## config.mk

```make
export PLATFORM = ihp-sg13g2
export DESIGN_NAME = data_mem_store_unit
export DESIGN_NICKNAME = d
export VERILOG_FILES = /design/src/rtl/data_mem_store_unit.sv
export SDC_FILE = /design/constraint.sdc
export NUM_CORES = 1
export LEC_CHECK = 0
export ABC_AREA = 1
export CORE_AREA = 20 20 151 154
export DETAILED_ROUTE_END_ITERATION = 8
export DIE_AREA = 0 0 171 174
export DONT_BUFFER_PORTS = 1
export MAX_ROUTING_LAYER = Metal4
export PLACE_DENSITY = 0.76
export SLEW_MARGIN = 0
export SYNTH_ARGS = -nofsm -noshare
export SYNTH_HDL_FRONTEND = slang
export SYNTH_SLANG_ARGS = --single-unit
```

## constraint.sdc

```tcl
create_clock -name clk -period 2.2 [get_ports clk]
set_input_delay 0.44 -clock clk [delete_from_list [all_inputs] [get_ports clk]]
set_output_delay 0.44 -clock clk [all_outputs]
set_load 0.01 [all_outputs]
```

## src/rtl/data_mem_store_unit.sv

```systemverilog
// rtl/data_mem_store_unit.sv - store sequencer: SW direct write, SH/SB read-modify-write; optional DATA_MEM_MISALIGN_CHECK_EN
`ifndef OPCODE_WIDTH
`define OPCODE_WIDTH 7
`endif
`ifndef OPCODE_STORE
`define OPCODE_STORE 7'b0100011
`endif
`ifndef FUNCT3_WIDTH
`define FUNCT3_WIDTH 3
`endif
`ifndef FUNCT3_SB
`define FUNCT3_SB 3'b000
`endif
`ifndef FUNCT3_SH
`define FUNCT3_SH 3'b001
`endif
`ifndef FUNCT3_SW
`define FUNCT3_SW 3'b010
`endif

module data_mem_store_unit #(
  parameter int N = 32
) (
  input  logic                     clk,
  input  logic                     rst,
  input  logic                     req_valid,
  output logic                     req_ready,
  input  logic [`OPCODE_WIDTH-1:0] opcode,
  input  logic [`FUNCT3_WIDTH-1:0] funct3,
  input  logic [N-1:0]             addr,
  input  logic [N-1:0]             wdata,
  output logic [N-1:0]             mem_addr,
  output logic                     mem_re,
  input  logic [N-1:0]             mem_rdata,
  output logic                     mem_we,
  output logic [N-1:0]             mem_wdata,
  output logic                     done
`ifdef DATA_MEM_MISALIGN_CHECK_EN
  ,
  output logic                     misaligned
`endif
);

  typedef enum logic [1:0] {IDLE, READ, MERGE, WRITE} state_t;

  state_t                   state;
  logic [`FUNCT3_WIDTH-1:0] funct3_q;
  logic [15:0]              wdata_q;
  logic                     accept;
  logic                     misalign_req;

  assign req_ready = (state == IDLE);
  assign accept    = req_valid && req_ready && (opcode == `OPCODE_STORE);

`ifdef DATA_MEM_MISALIGN_CHECK_EN
  // SB is always aligned; SH needs an even address, SW a word-aligned one.
  assign misalign_req = ((funct3 == `FUNCT3_SW) && (addr[1:0] != 2'b00)) ||
                        ((funct3 == `FUNCT3_SH) && addr[0]);
`else
  // Without the check the low address bits only disappear into word alignment.
  logic unused_addr_bits;
  assign unused_addr_bits = ^addr[1:0];
  assign misalign_req     = 1'b0;
`endif

  // Store sequencer: every output is registered; strobes default low each cycle.
  always_ff @(posedge clk) begin
    if (rst) begin
      state     <= IDLE;
      mem_re    <= 1'b0;
      mem_we    <= 1'b0;
      done      <= 1'b0;
      mem_addr  <= '0;
      mem_wdata <= '0;
      funct3_q  <= '0;
      wdata_q   <= '0;
`ifdef DATA_MEM_MISALIGN_CHECK_EN
      misaligned <= 1'b0;
`endif
    end else begin
      mem_re <= 1'b0;
      mem_we <= 1'b0;
      done   <= 1'b0;
`ifdef DATA_MEM_MISALIGN_CHECK_EN
      misaligned <= 1'b0;
`endif
      case (state)
        IDLE: begin
          if (accept) begin
            funct3_q <= funct3;
            wdata_q  <= wdata[15:0];
            if (misalign_req) begin
              // Rejected store retires immediately without touching memory.
              done <= 1'b1;
`ifdef DATA_MEM_MISALIGN_CHECK_EN
              misaligned <= 1'b1;
`endif
            end else begin
              case (funct3)
                `FUNCT3_SW: begin
                  mem_addr  <= {addr[N-1:2], 2'b00};
                  mem_wdata <= wdata;
                  mem_we    <= 1'b1;
                  done      <= 1'b1;
                  state     <= WRITE;
                end
                `FUNCT3_SH, `FUNCT3_SB: begin
                  mem_addr <= {addr[N-1:2], 2'b00};
                  mem_re   <= 1'b1;
                  state    <= READ;
                end
                default: begin
                  // Unsupported width: drop it but still retire so the pipe advances.
                  done <= 1'b1;
                end
              endcase
            end
          end
        end
        READ: begin
          state <= MERGE;
        end
        MERGE: begin
          // New bytes land in the upper lanes, matching the load path's extraction.
          if (funct3_q == `FUNCT3_SH) begin
            mem_wdata <= {wdata_q[15:0], mem_rdata[N-17:0]};
          end else begin
            mem_wdata <= {wdata_q[7:0], mem_rdata[N-9:0]};
          end
          mem_we <= 1'b1;
          done   <= 1'b1;
          state  <= WRITE;
        end
        WRITE: begin
          state <= IDLE;
        end
        default: begin
          state <= IDLE;
        end
      endcase
    end
  end

endmodule

```

* Word level (Yosys, flattened, before mapping)
Index checks and enable logic that the tools add are counted.
** Word-level totals
- Word-level logic and storage cells :: 46
- Register bits :: 86
** Cells by class
- Eq/ne operators :: 10
- Mux-type cells :: 14
- Bitwise logic cells :: 2
- Reductions and logical operators :: 12
** Operators by type and width (number)
- $mux 32 :: 3
- $pmux 32 s2 :: 1
- $pmux 2 s4 :: 1
- $eq 7x6->1 const B :: 1
- $eq 3x1->1 const B :: 2
- $reduce_and 3->1 :: 2
- $reduce_or 3->1 :: 2
- $mux 1 :: 5
- $eq 2x2->1 const B :: 2
- $ne 2x1->1 const B :: 2
- $pmux 1 s2 :: 2
- $pmux 2 s2 :: 1
- $reduce_and 2->1 :: 2
- $eq 3x2->1 const B :: 1
- $logic_not 3->1 :: 1
- $ne 3x1->1 const B :: 1
- $eq 2x1->1 const B :: 1
- $logic_and 1x1->1 :: 2
- $logic_not 2->1 :: 1
- $mux 2 :: 1
- $not 1->1 :: 2
- $reduce_bool 2->1 :: 1
- $reduce_or 2->1 :: 1

* Depth between registers and ports, before layout
Gate-level depths: netlist of run 1.
- Word-level depth :: 5
- Depth in mapped cells :: 9

* Worst setup path before layout of run 1
Ideal clock, no wire load.
- Path type :: input -> register
- Start :: input opcode[6]
- End :: register mem_wdata[0]
- Setup slack :: 1000 ps
- Cell stages on the path :: 9
- Required time :: 2082 ps
- Arrival time :: 1083 ps
- Path through :: nor2_1 -> nand2_1 -> nor2b_1 -> nand3_1 -> buf_4 -> nand2_2 -> buf_8 -> nand2_1 -> nor2b_1
** On the way
- Cells in the longest elaborated chain, start to end :: 4
** Ends and longest elaborated chain
- from (decl) :: RTL line 28 : input logic [`OPCODE_WIDTH-1:0] opcode,
- $eq 7x6->1 (no source line)
- $logic_and 1x1->1 :: RTL line 53 : assign accept = req_valid && req_ready && (opcode == `OPCODE_STORE);
- $ne 2x1->1 (no source line)
- $reduce_and 3->1 (no source line)
- to (signal assigned) :: RTL line 102 : mem_wdata <= wdata;
- to (signal assigned) :: RTL line 126 : mem_wdata <= {wdata_q[15:0], mem_rdata[N-17:0]};
- to (signal assigned) :: RTL line 128 : mem_wdata <= {wdata_q[7:0], mem_rdata[N-9:0]};
- to (decl) :: RTL line 36 : output logic [N-1:0] mem_wdata,
Every way passes these cells.
A chain may end at the register's enable or synchronous reset.

* Final worst setup path of run 1
- Start :: register state[0]
- End :: register mem_addr[26]
** On the way
- Cells in the longest elaborated chain, start to end :: 4
** Ends and longest elaborated chain
- from (decl) :: RTL line 46 : state_t state;
- from (signal assigned) :: RTL line 69 : state <= IDLE;
- from (signal assigned) :: RTL line 105 : state <= WRITE;
- from (signal assigned) :: RTL line 110 : state <= READ;
- $logic_not 2->1 * :: RTL line 52 : assign req_ready = (state == IDLE);
- net req_ready :: RTL line 27 : output logic req_ready,
- $logic_and 1x1->1 (2 in series) :: RTL line 53
- $reduce_and 3->1 (no source line) *
- to (signal assigned) :: RTL line 101 : mem_addr <= {addr[N-1:2], 2'b00};
- to (signal assigned) :: RTL line 108 : mem_addr <= {addr[N-1:2], 2'b00};
- to (decl) :: RTL line 32 : output logic [N-1:0] mem_addr,
The timed path passes the listed nets; every way through them passes the cells marked *.

==> results.md, run 1 <==
- Status: finished, violations left
- Failing checks: max-fanout violations
- Static leakage: 491 nW
- WL final: between 15000 and 20000 um
- Drt pass-1 iters: 4
- Crit share post-route: 68.7%
- Via Count: approximately 3.8k
- RSZ-0062 raised after global routing: false
- Worst-path clk slew: around 0.040 ns
- Ant diodes: 0
- Hold Crit Class: in -> reg
- Finished Layout Cells: between 700 and 800
- Tapcells: 0
- # hold bufs at CTS: 0
- Die ar.: 0.0298 sq mm
- VDD IR max: 5410 uV
- Area Overhead vs Synth: 11.8%
- IO Pins: 177
- GP Congestion: 0.730
- Nets: 815
- Max-cap viol count: 0
- Area leader, netlist: dfrbpq_1
- #FFs+latches synth: 86
- Clk Latency, worst-skew pair: 0.33 ns
- Port Buffers: 0
- Worst slew margin: 92.4%
- Hold Vio Cnt, Final: 0
- Post-synth top flop: dfrbpq_1
- Max FO, Critical Path: 8
- TritonCTS buffer count: 17
- Pin count of the biggest net entering global routing: 37
- Mapped Avg Cell Area: between 10 and 15 sq um
- Clk root buf: buf_4
- Fin crit period: 1.51 ns
- Post-route ant nets: 0
- Vias per inst: 5.34
- TritonCTS Sinks: 86
- Slew Viols, Final: 0
- Placed cell count: 687
- Die X: ~170 um
- Initial core utilization: between 40 and 50%
- Power density over the cells: 341 mW/mm^2
- # rows: 34
- Synth top area share: between 50% and 60%
- Total power draw: 3.19 mW
- Distinct cell type count after synthesis: 21
- Arr. time, crit path: 1.73 ns
- Top post-synthesis cells by area: dfrbpq_1 (50%), nand2_1 (13%), a21oi_1 (6.7%)
- Seq/Total Area, Yosys: 50.4%
- Placeable Area: between 0.015 and 0.02 sq mm
- YS warnings: 1
- DRC violations left: 0
- Most instantiated library cell after synthesis: nand2_1
- Critical path class: reg -> reg
- Setup Skew: between 0.002 and 0.003 ns
- DP HPWL: around 15000 um
- Slew at the pin closest to its max-slew limit: 0.191 ns
- Synth Instances: 591
- Critical Path Sink Type: register
- Setup TNS: 0 ns
- Global-route wire length before repair: around 27000 um
- Setup violators final: 0
- Starting DRT DRC Count: 196
- Depth of the CTS H-tree: 4
- Initial antenna violation count: 0
- Total gr overflow: 0
- CTS Buffer Depth: 2
- Synth top cells by count: nand2_1 (151), dfrbpq_1 (86), a21oi_1 (62)
- Fraction of layout cells with a size suffix above 1: 3.78%
- Setup bufs post-CTS: 0
- Post-synth design cell area: roughly 0.0084 sq mm
- Routed len/inst: 25.4 um
- Fillers: between 900 and 1k
- Worst setup SP type: register
- Fmax: 0.661 GHz
- Worst EP required: 2.41 ns
- Total GRT Usage: between 10% and 20%
- Max-fanout violation count: 1
- Chip height: between 150 and 200 um
- PostCTS Resize Cnt: 0
- CTS tree: built
- Vias in the first global route: 3769
## through the flow
stage | utilization (%) | hold slack (ns) | area, sq um | worst slack (ns)
floorplan | - | 0.270 | 8990 | 1.00
global placement | 53.1 | 0.281 | 8910 | 0.490
detailed placement | 53.1 | 0.289 | 8910 | 0.441
CTS | 55.7 | 0.143 | 9350 | 0.646
global route | 55.7 | 0.126 | 9350 | 0.485
finish | 55.7 | 0.154 | 9350 | 0.688
## kinds of logic (layout without fill, tap and decap cells)
kind of cell / count (synthesis) / after routing / share of synthesized area [%]
buffers and inverters: 95 / 132 / 8.96
and+or+nand+nor: 322 / 322 / 31.2
AOI/OAI and AO/OA: 86 / 86 / 9.33
other: 2 / 88 / 0.174
DFF: 86 / 86 / 50.4
## sequential cells by signal, summed over array words and instances, names as in the netlist
| register | count |
|---|---|
| mem_re | 1 |
| wdata_q | 16 |
| funct3_q | 3 |
| done | 1 |
| mem_addr | 30 |
| state | 2 |
| mem_wdata | 32 |
| mem_we | 1 |
## cells in the final DEF, fill, tap and decap left out, types with 4 or more instances in the layout
cell        n
nand2_1   151
dfrbpq_1   86
tiehi      86
inv_1      62
a21oi_1    62
nor2b_1    56
buf_1      51
nor2_1     47
nand3_1    44
o21ai_1    24
buf_8      16
nand2b_1    6
nor3_1      5
nand3b_1    5
nor2_2      4
## layer usage
layer	up-vias	wire length, um	track usage (%)
Metal1	2071	-	-
Metal2	1671	9880	21.1
Metal3	69	7990	12.6
Metal4	0	286	0
Metal5	-	0	-
## area by class of cell
class | count | area [sq um] | share of cell area (%)
Tie cell | 88 | 639 | 6.83
Clock inverter | 10 | 54.4 | 0.582
Sequential cell | 86 | 4210 | 45.1
Clock buffer | 17 | 392 | 4.19
Multi-Input combinational cell | 408 | 3390 | 36.2
Inverter | 54 | 298 | 3.18
Timing Repair Buffer | 51 | 370 | 3.96
## worst paths after layout
path | from | end | slack (ns) | cells after the start
max | state[0] | mem_addr[26] | 0.69 | 9
min | rst | mem_addr[3] | 0.15 | 1
max reg2reg | state[0] | mem_addr[26] | 0.69 | 9
min reg2reg | wdata_q[8] | wdata_q[8] | 0.30 | 2
## report_power, final
part           total [mW]  internal (mW)  switching, mW
logic              0.0903         0.0331         0.0571
clock network       0.966          0.562          0.404
registers            2.13           2.13        0.00565
## worst max-delay path, cell delays in order, from the launching register on
cell and delay [ns]:
dfrbpq_1 0.24, nor2_2 0.15, nand2_1 0.09, nor2_2 0.13, nand2_2 0.15, inv_2 0.11
buf_1 0.18, buf_1 0.18, nand2_1 0.08, a21oi_1 0.07
(Power assumes the default switching activity.)
==> run 2, diff against run 1 <==
Settings changed: ABC_AREA 1 to 0, CORE_AREA 20 20 151 154 to 20 20 145 148, DIE_AREA 0 0 171 174 to 0 0 165 168, PLACE_DENSITY 0.76 to 0.77.
Clock period 2.2 ns to 1.46 ns, I/O delays scaled along.
==> run 2 against run 1 <==
The flow still finishes with violations (max-fanout violations). Sequential power rose by 50%. Via count fell by 12%. Global-route usage fell by 0.28 points. Utilization rose by 0.92 points. Critical path type is now reg -> out. Setup slack got worse by 0.51 ns. First-iteration DRC count fell by 15%. Combinational power rose by 1%. Cell area fell by 5.7%. Clock power rose by 51%. Cell count fell by 18%. Synthesized cell count fell by 22%. Worst hold slack got worse by 0.14 ns. Critical endpoint is now req_ready.
==> results.md, run 2 <==
- Worst slew margin: 86.9% (-5.5 points)
- Mapped Avg Cell Area: 16.4 sq um (+16%)
- Max-fanout violation count: 1 (unchanged)
- CP Launch Point: state[0]
- Synth top cells by count: nand2_1 (101), dfrbpq_1 (86), a21oi_1 (68)
- Post-Layout Inst Area: 0.00882 sq mm (-5.7%)
- Vias in the first global route: 3475 (-7.8%)
- Initial antenna violation count: 0 (unchanged)
- Finished Layout Cells: 584 (-18%)
- Worst-path clk slew: 0.04 ns (about the same)
- Total gr overflow: 0 (unchanged)
- Critical path class: reg -> out
- Routed len/inst: 27.9 um (+9.7%)
- Arr. time, crit path: 0.99 ns (-0.74 ns)
- Max FO, Critical Path: 8 (unchanged)
- Area Overhead vs Synth: 16.1%
- Hold Crit Class: in -> reg
- Grt Metal2 use: 20.7% (-0.35 points)
- Top post-synthesis cells by area: dfrbpq_1 (55%), nand2_1 (9.6%), a21oi_1 (8.1%)
- Most frequent cells in the layout: nand2_1 (101), dfrbpq_1 (86), tiehi (86)
- Vias per inst: 5.77 (+8.1%)
- Reg2reg setup slack: 0.22 ns (-0.47 ns)
- #FFs+latches synth: 86 (unchanged)
- Tapcells: 0 (unchanged)
- Slew at the pin closest to its max-slew limit: 0.329 ns (+0.137 ns)
- WL final: 16300 um (-10%)
- Crit share post-route: 87.8%
- Post-route ant nets: 0 (unchanged)
- CTS tree: built
- DRC violations left: 0 (unchanged)
- Initial core utilization: 48.8% (-1.0 points)
- Distinct cell type count after synthesis: 25 (+19%)
- Post-synth top flop: dfrbpq_1
- Area leader, netlist: dfrbpq_1
- Die X: 165 um (-3.5%)
- GP Congestion: 0.701 (-4.0%)
- Synth Instances: 462 (-22%)
- Worst hold slack: 0.0155 ns (-0.139 ns)
- Setup Skew: 0.00320 ns (+0.000249 ns)
- Placed cell count: 557 (-19%)
- Chip height: 168 um (-3.4%)
- Placed Instance Area: 0.00837 sq mm (-6.0%)
- Nets: 685 (-16%)
- Largest registers: mem_wdata x32, mem_addr x30, wdata_q x16
- Critical Path Sink Type: primary output
- Die ar.: 0.0277 sq mm (-6.8%)
- Post-synth design cell area: 0.00760 sq mm (-9.1%)
- Depth of the CTS H-tree: 4 (unchanged)
- Worst EP required: 1.17 ns (-1.24 ns)
- Clk root buf: buf_4
- Failing checks: max-fanout violations
- Register-to-Register Path Depth: 7 (-2)
- Pin count of the biggest net entering global routing: 103 (+180%)
- RSZ-0062 raised after global routing: false
- Fmax: just under 0.8 GHz
- Busiest grt layer: Metal2
- Synth top area share: 55.4% (+5.1 points)
- Ant diodes: 0 (unchanged)
- Commonest non-fill, non-tap cell in the layout: nand2_1
- Fillers: 871 (-12%)
- Max-cap viol count: 0 (unchanged)
- Port Buffers: 0 (unchanged)
- Drt pass-1 iters: 4 (unchanged)
- # rows: 33 (-2.9%)
- Reg2reg start: state[1]
- Worst setup SP type: register
- Crit path to: req_ready
- Fraction of layout cells with a size suffix above 1: 6.16% (+2.4 points)
- Status: finished, violations left
- Final worst setup slack: 0.178 ns (-0.510 ns)
- Final core utilization: 56.7% (+0.92 points)
- Total power draw: 4.75 mW (+49%)
- Seq/Total Area, Yosys: 55.4% (+5.1 points)
- Hold Vio Cnt, Final: 0 (unchanged)
- Slew Viols, Final: 0 (unchanged)
- DP HPWL: 13200 um (-13%)
- Metal4 usage: 0% (unchanged)
- Post-place setup slack: -0.0267 ns (-0.468 ns)
- Power density over the cells: 539 mW/mm^2 (+58%)
- Static leakage: 453 nW (-7.6%)
- VDD IR max: 5500 uV (+1.6%)
- Total GRT Usage: 11.1% (-0.28 points)
- CTS Buffer Depth: 2 (unchanged)
- Clk Latency, worst-skew pair: 0.33 ns (about the same)
- Fin crit period: around 1.3 ns
- Grt Metal3 use: 12.2% (-0.44 points)
- Most flop-heavy register: mem_wdata
- Placeable Area: 0.0156 sq mm (-7.2%)
- Setup TNS: 0 ns (unchanged)
- TritonCTS Sinks: 86 (unchanged)
- Global-route wire length before repair: 24400 um (-9.5%)
- Most instantiated library cell after synthesis: nand2_1
- IO Pins: 177 (unchanged)
- RR Endpoint: mem_wdata[22]
- TritonCTS buffer count: 17 (unchanged)
- YS warnings: 1 (unchanged)
- Starting DRT DRC Count: 167 (-15%)
- Largest register FFs: 32 (unchanged)
- Via Count: 3370 (-12%)
- Setup violators final: 0 (unchanged)
==> run 2: worst min-delay path by stage <==
stage               cells past startpoint        start          end
global placement                        2  funct3_q[0]  funct3_q[0]
CTS                                     1          rst   wdata_q[2]
detailed placement                      2  funct3_q[0]  funct3_q[0]
finish                                  1          rst   wdata_q[1]
floorplan                               2  funct3_q[0]  funct3_q[0]
global route                            1          rst   wdata_q[1]
==> run 2: cells by family (layout without fill, tap and decap cells) <==
group                  count (synthesis)  in the layout  share of synthesized area, %
flip-flops                            86             86                          55.4
multiplexers                          16             16                          3.82
buffers and inverters                 58             94                          5.13
AO/OA/AOI/OAI                        118            118                          15.3
AND/OR/NAND/NOR                      182            182                          20.1
other                                  2             88                         0.191
==> run 2: repair_timing <==
action                                  4_1_cts  5_1_grt
endpoints found under the setup margin        0        1
hold buffers                                  0        0
setup buffers                                 0        0
resized for setup                             0        1
==> run 2: layout make-up <==
cell class              instances  area (sq um)  area share, %
tie cells                      88           639           7.24
inverters                      18          98.0           1.11
multi-input cells             316          2980           33.8
clock inverters                10          54.4          0.617
flip-flops and latches         86          4210           47.8
clock buffers                  17           392           4.44
repair buffers                 49           439           4.98
==> run 2: where the power goes <==
part / switching (mW) / internal, mW
clock: 0.616 / 0.847
sequential: 0.00469 / 3.19
combinational: 0.0566 / 0.0349
total: 0.677 / 4.07
==> run 2: critical path: stages (launching register included) <==
cell and delay (ns):
dfrbpq_1 0.25, nor2_2 0.19, buf_1 0.22
==> run 2: metal layers <==
metal	routed length, um	part of all wire (%)	vias to the layer above
Metal1	-	-	1797
Metal2	8890	55	1512
Metal3	6970	43	61
Metal4	438	2.7	0
Metal5	0	0	-
==> run 3, diff against run 2 <==
Settings changed: CTS_BUF_LIST from default to sg13g2_buf_8 sg13g2_buf_16.
==> run 3 against run 2 <==
The flow still finishes with violations (max-fanout violations). Clock skew grew 0.00095 ns. Critical path depth grew 5. Sequential share of layout area shrank 1.9 points. Power grew 20%. Sequential cell count is the same. Critical endpoint is now mem_wdata[22]. Largest cell class unchanged. Highest routed layer unchanged.
==> results.md, run 3 (synthesis gave the netlist of run 2 again) <==
- Status: finished, violations left
- Failing checks: max-fanout violations
- CTS tree: built
- CP max-delay cell: dfrbpq_1
- # hold bufs at CTS: 0 (unchanged)
- Slew Viols, Final: 0 (unchanged)
- Max FO, Critical Path: 8 (unchanged)
- Register-to-Register Path Depth: 7 (unchanged)
- Critical Path Most Common Cell: buf_1
- Fillers: 832 (-4.5%)
- Worst EP required: 1.62 ns (+0.45 ns)
- DRC violations left: 0 (unchanged)
- Pin count of the biggest net entering global routing: 103 (unchanged)
- Port Buffers: 0 (unchanged)
- Total GRT Usage: 11.1% (+0.084 points)
- DP HPWL: 13200 um (unchanged)
- Commonest non-fill, non-tap cell in the layout: nand2_1
- Hold Vio Cnt, Final: 0 (unchanged)
- Post-route ant nets: 0 (unchanged)
- Routed len/inst: 28.2 um (+0.99%)
- Setup violators final: 0 (unchanged)
- Max-fanout violation count: 1 (unchanged)
- Reg2reg start: state[1]
- Fin crit period: 1.23 ns (-0.0488 ns)
- Top delay family on crit path: buffers and inverters
- Total gr overflow: 0 (unchanged)
- VDD IR max: 7790 uV (+42%)
- CP Buf/Inv Count: 3 (+2)
- Via Count: 3379 (+0.27%)
- Setup TNS: 0 ns (unchanged)
- # rows: 33 (unchanged)
- Vias in the first global route: 3507 (+0.92%)
- Initial antenna violation count: 0 (unchanged)
- Chip height: 168 um (unchanged)
- Tapcells: 0 (unchanged)
- Most frequent cells in the layout: nand2_1 (101), dfrbpq_1 (86), tiehi (86)
- Depth of the CTS H-tree: 4 (unchanged)
- TritonCTS Sinks: 86 (unchanged)
- TritonCTS buffer count: 17 (unchanged)
- Placeable Area: 0.0156 sq mm (unchanged)
- WHS Endpoint: mem_addr[28]
- Worst slew margin: 87.1% (+0.18 points)
- Fraction of layout cells with a size suffix above 1: 6.16% (unchanged)
- Initial core utilization: 48.8% (unchanged)
- Die X: 165 um (unchanged)
- PostCTS Resize Cnt: 0 (unchanged)
- IO Pins: 177 (unchanged)
- Finished Layout Cells: 584 (unchanged)
- CP Launch Point: state[1]
- GP Congestion: 0.701 (unchanged)
- Worst Hold Launch: rst
- Largest register FFs: 32 (unchanged)
- Power density over the cells: 621 mW/mm^2 (+15%)
- Worst-path clk slew: 0.03 ns (about the same)
- Clk Latency, worst-skew pair: 0.29 ns (-0.04 ns)
- Setup bufs post-CTS: 0 (unchanged)
- Worst-path cell chain: buf_1 > nand2_1 > buf_1 > buf_1 > a21oi_1 > o21ai_1 > o21ai_1
- WL final: 16500 um (+0.99%)
- Critical path class: reg -> reg
- Max stage delay on crit path: 0.26 ns (about the same)
- Slew at the pin closest to its max-slew limit: 0.324 ns (-0.00449 ns)
- RR Endpoint: mem_wdata[22]
- Max-cap viol count: 0 (unchanged)
- RSZ-0062 raised after global routing: false
- Global-route wire length before repair: 24700 um (+1.3%)
- Static leakage: 444 nW (-2.1%)
- Placed cell count: 557 (unchanged)
- CTS Buffer Depth: 2 (unchanged)
- Area Overhead vs Synth: 20.8%
- Critical Path Sink Type: register
- Die ar.: 0.0277 sq mm (unchanged)
- Reg2reg setup slack: 0.23 ns (about the same)
- Ant diodes: 0 (unchanged)
- Arr. time, crit path: 1.39 ns (+0.40 ns)
- Drt pass-1 iters: 4 (unchanged)
- Most flop-heavy register: mem_wdata
- Clk root buf: buf_8
- Starting DRT DRC Count: 148 (-11%)
- Largest registers: mem_wdata x32, mem_addr x30, wdata_q x16
- Hold Crit Class: in -> reg
- Total power draw: 5.70 mW (+20%)
- Crit share post-route: 84.4% (-3.3 points)
- Worst setup SP type: register
- Fmax: 0.811 GHz (+4.0%)
- Nets: 685 (unchanged)
- Setup Skew: 0.00415 ns (+0.000952 ns)
- Hold Path Depth: 1 (unchanged)
- Vias per inst: 5.79 (+0.27%)
[run 3: changes by cell type in the layout (fill, tap and decap cells not counted)]
cell	change
buf_16	+16
buf_8	-15
buf_4	-1
[run 3: worst max path at each step]
| stage | to | slack [ns] | depth (start not counted) |
|---|---|---|---|
| 2_1_floorplan | mem_wdata[10] | 0.02 | 6 |
| 3_3_place_gp | mem_addr[24] | 0.04 | 6 |
| 3_5_place_dp | mem_wdata[14] | -0.03 | 7 |
| 4_1_cts | req_ready | 0.09 | 2 |
| 5_1_grt | mem_wdata[22] | 0.11 | 7 |
| 6_report | mem_wdata[22] | 0.23 | 7 |
[run 3: routing by layer]
layer	track usage, %	up-vias	routed length, um
Metal5	-	-	0
Metal4	0.0964	0	459
Metal3	12.2	61	6960
Metal2	20.9	1527	9040
Metal1	-	1791	-
[run 3: power by group]
part           internal, mW  switching (mW)
clock                  1.66           0.747
combinational        0.0349          0.0566
sequential             3.20         0.00468
[run 3: cell type report]
cell class | count | area (sq um) | share of cell area, %
clock inverters | 10 | 54.4 | 0.593
inverters | 18 | 98.0 | 1.07
flip-flops and latches | 86 | 4210 | 45.9
clock buffers | 17 | 749 | 8.17
multi-input cells | 316 | 2980 | 32.5
tie cells | 88 | 639 | 6.96
repair buffers | 49 | 439 | 4.78
[run 3: metrics by stage]
step                hold WS, ns  instance area (sq um)  util (%)  worst slack, ns
global route             0.0840                   9180      59.0            0.107
floorplan                 0.278                   8220         -           0.0175
CTS                      0.0853                   9170      58.9           0.0861
global placement          0.288                   8370      53.8           0.0356
finish                   0.0853                   9180      59.0            0.227
detailed placement        0.292                   8370      53.8          -0.0267
[run 3: worst register-to-register path: stages, from the launching register on]
cell	delay [ns]
dfrbpq_1	0.26
buf_1	0.12
nand2_1	0.17
buf_1	0.18
buf_1	0.15
a21oi_1	0.10
o21ai_1	0.06
o21ai_1	0.09
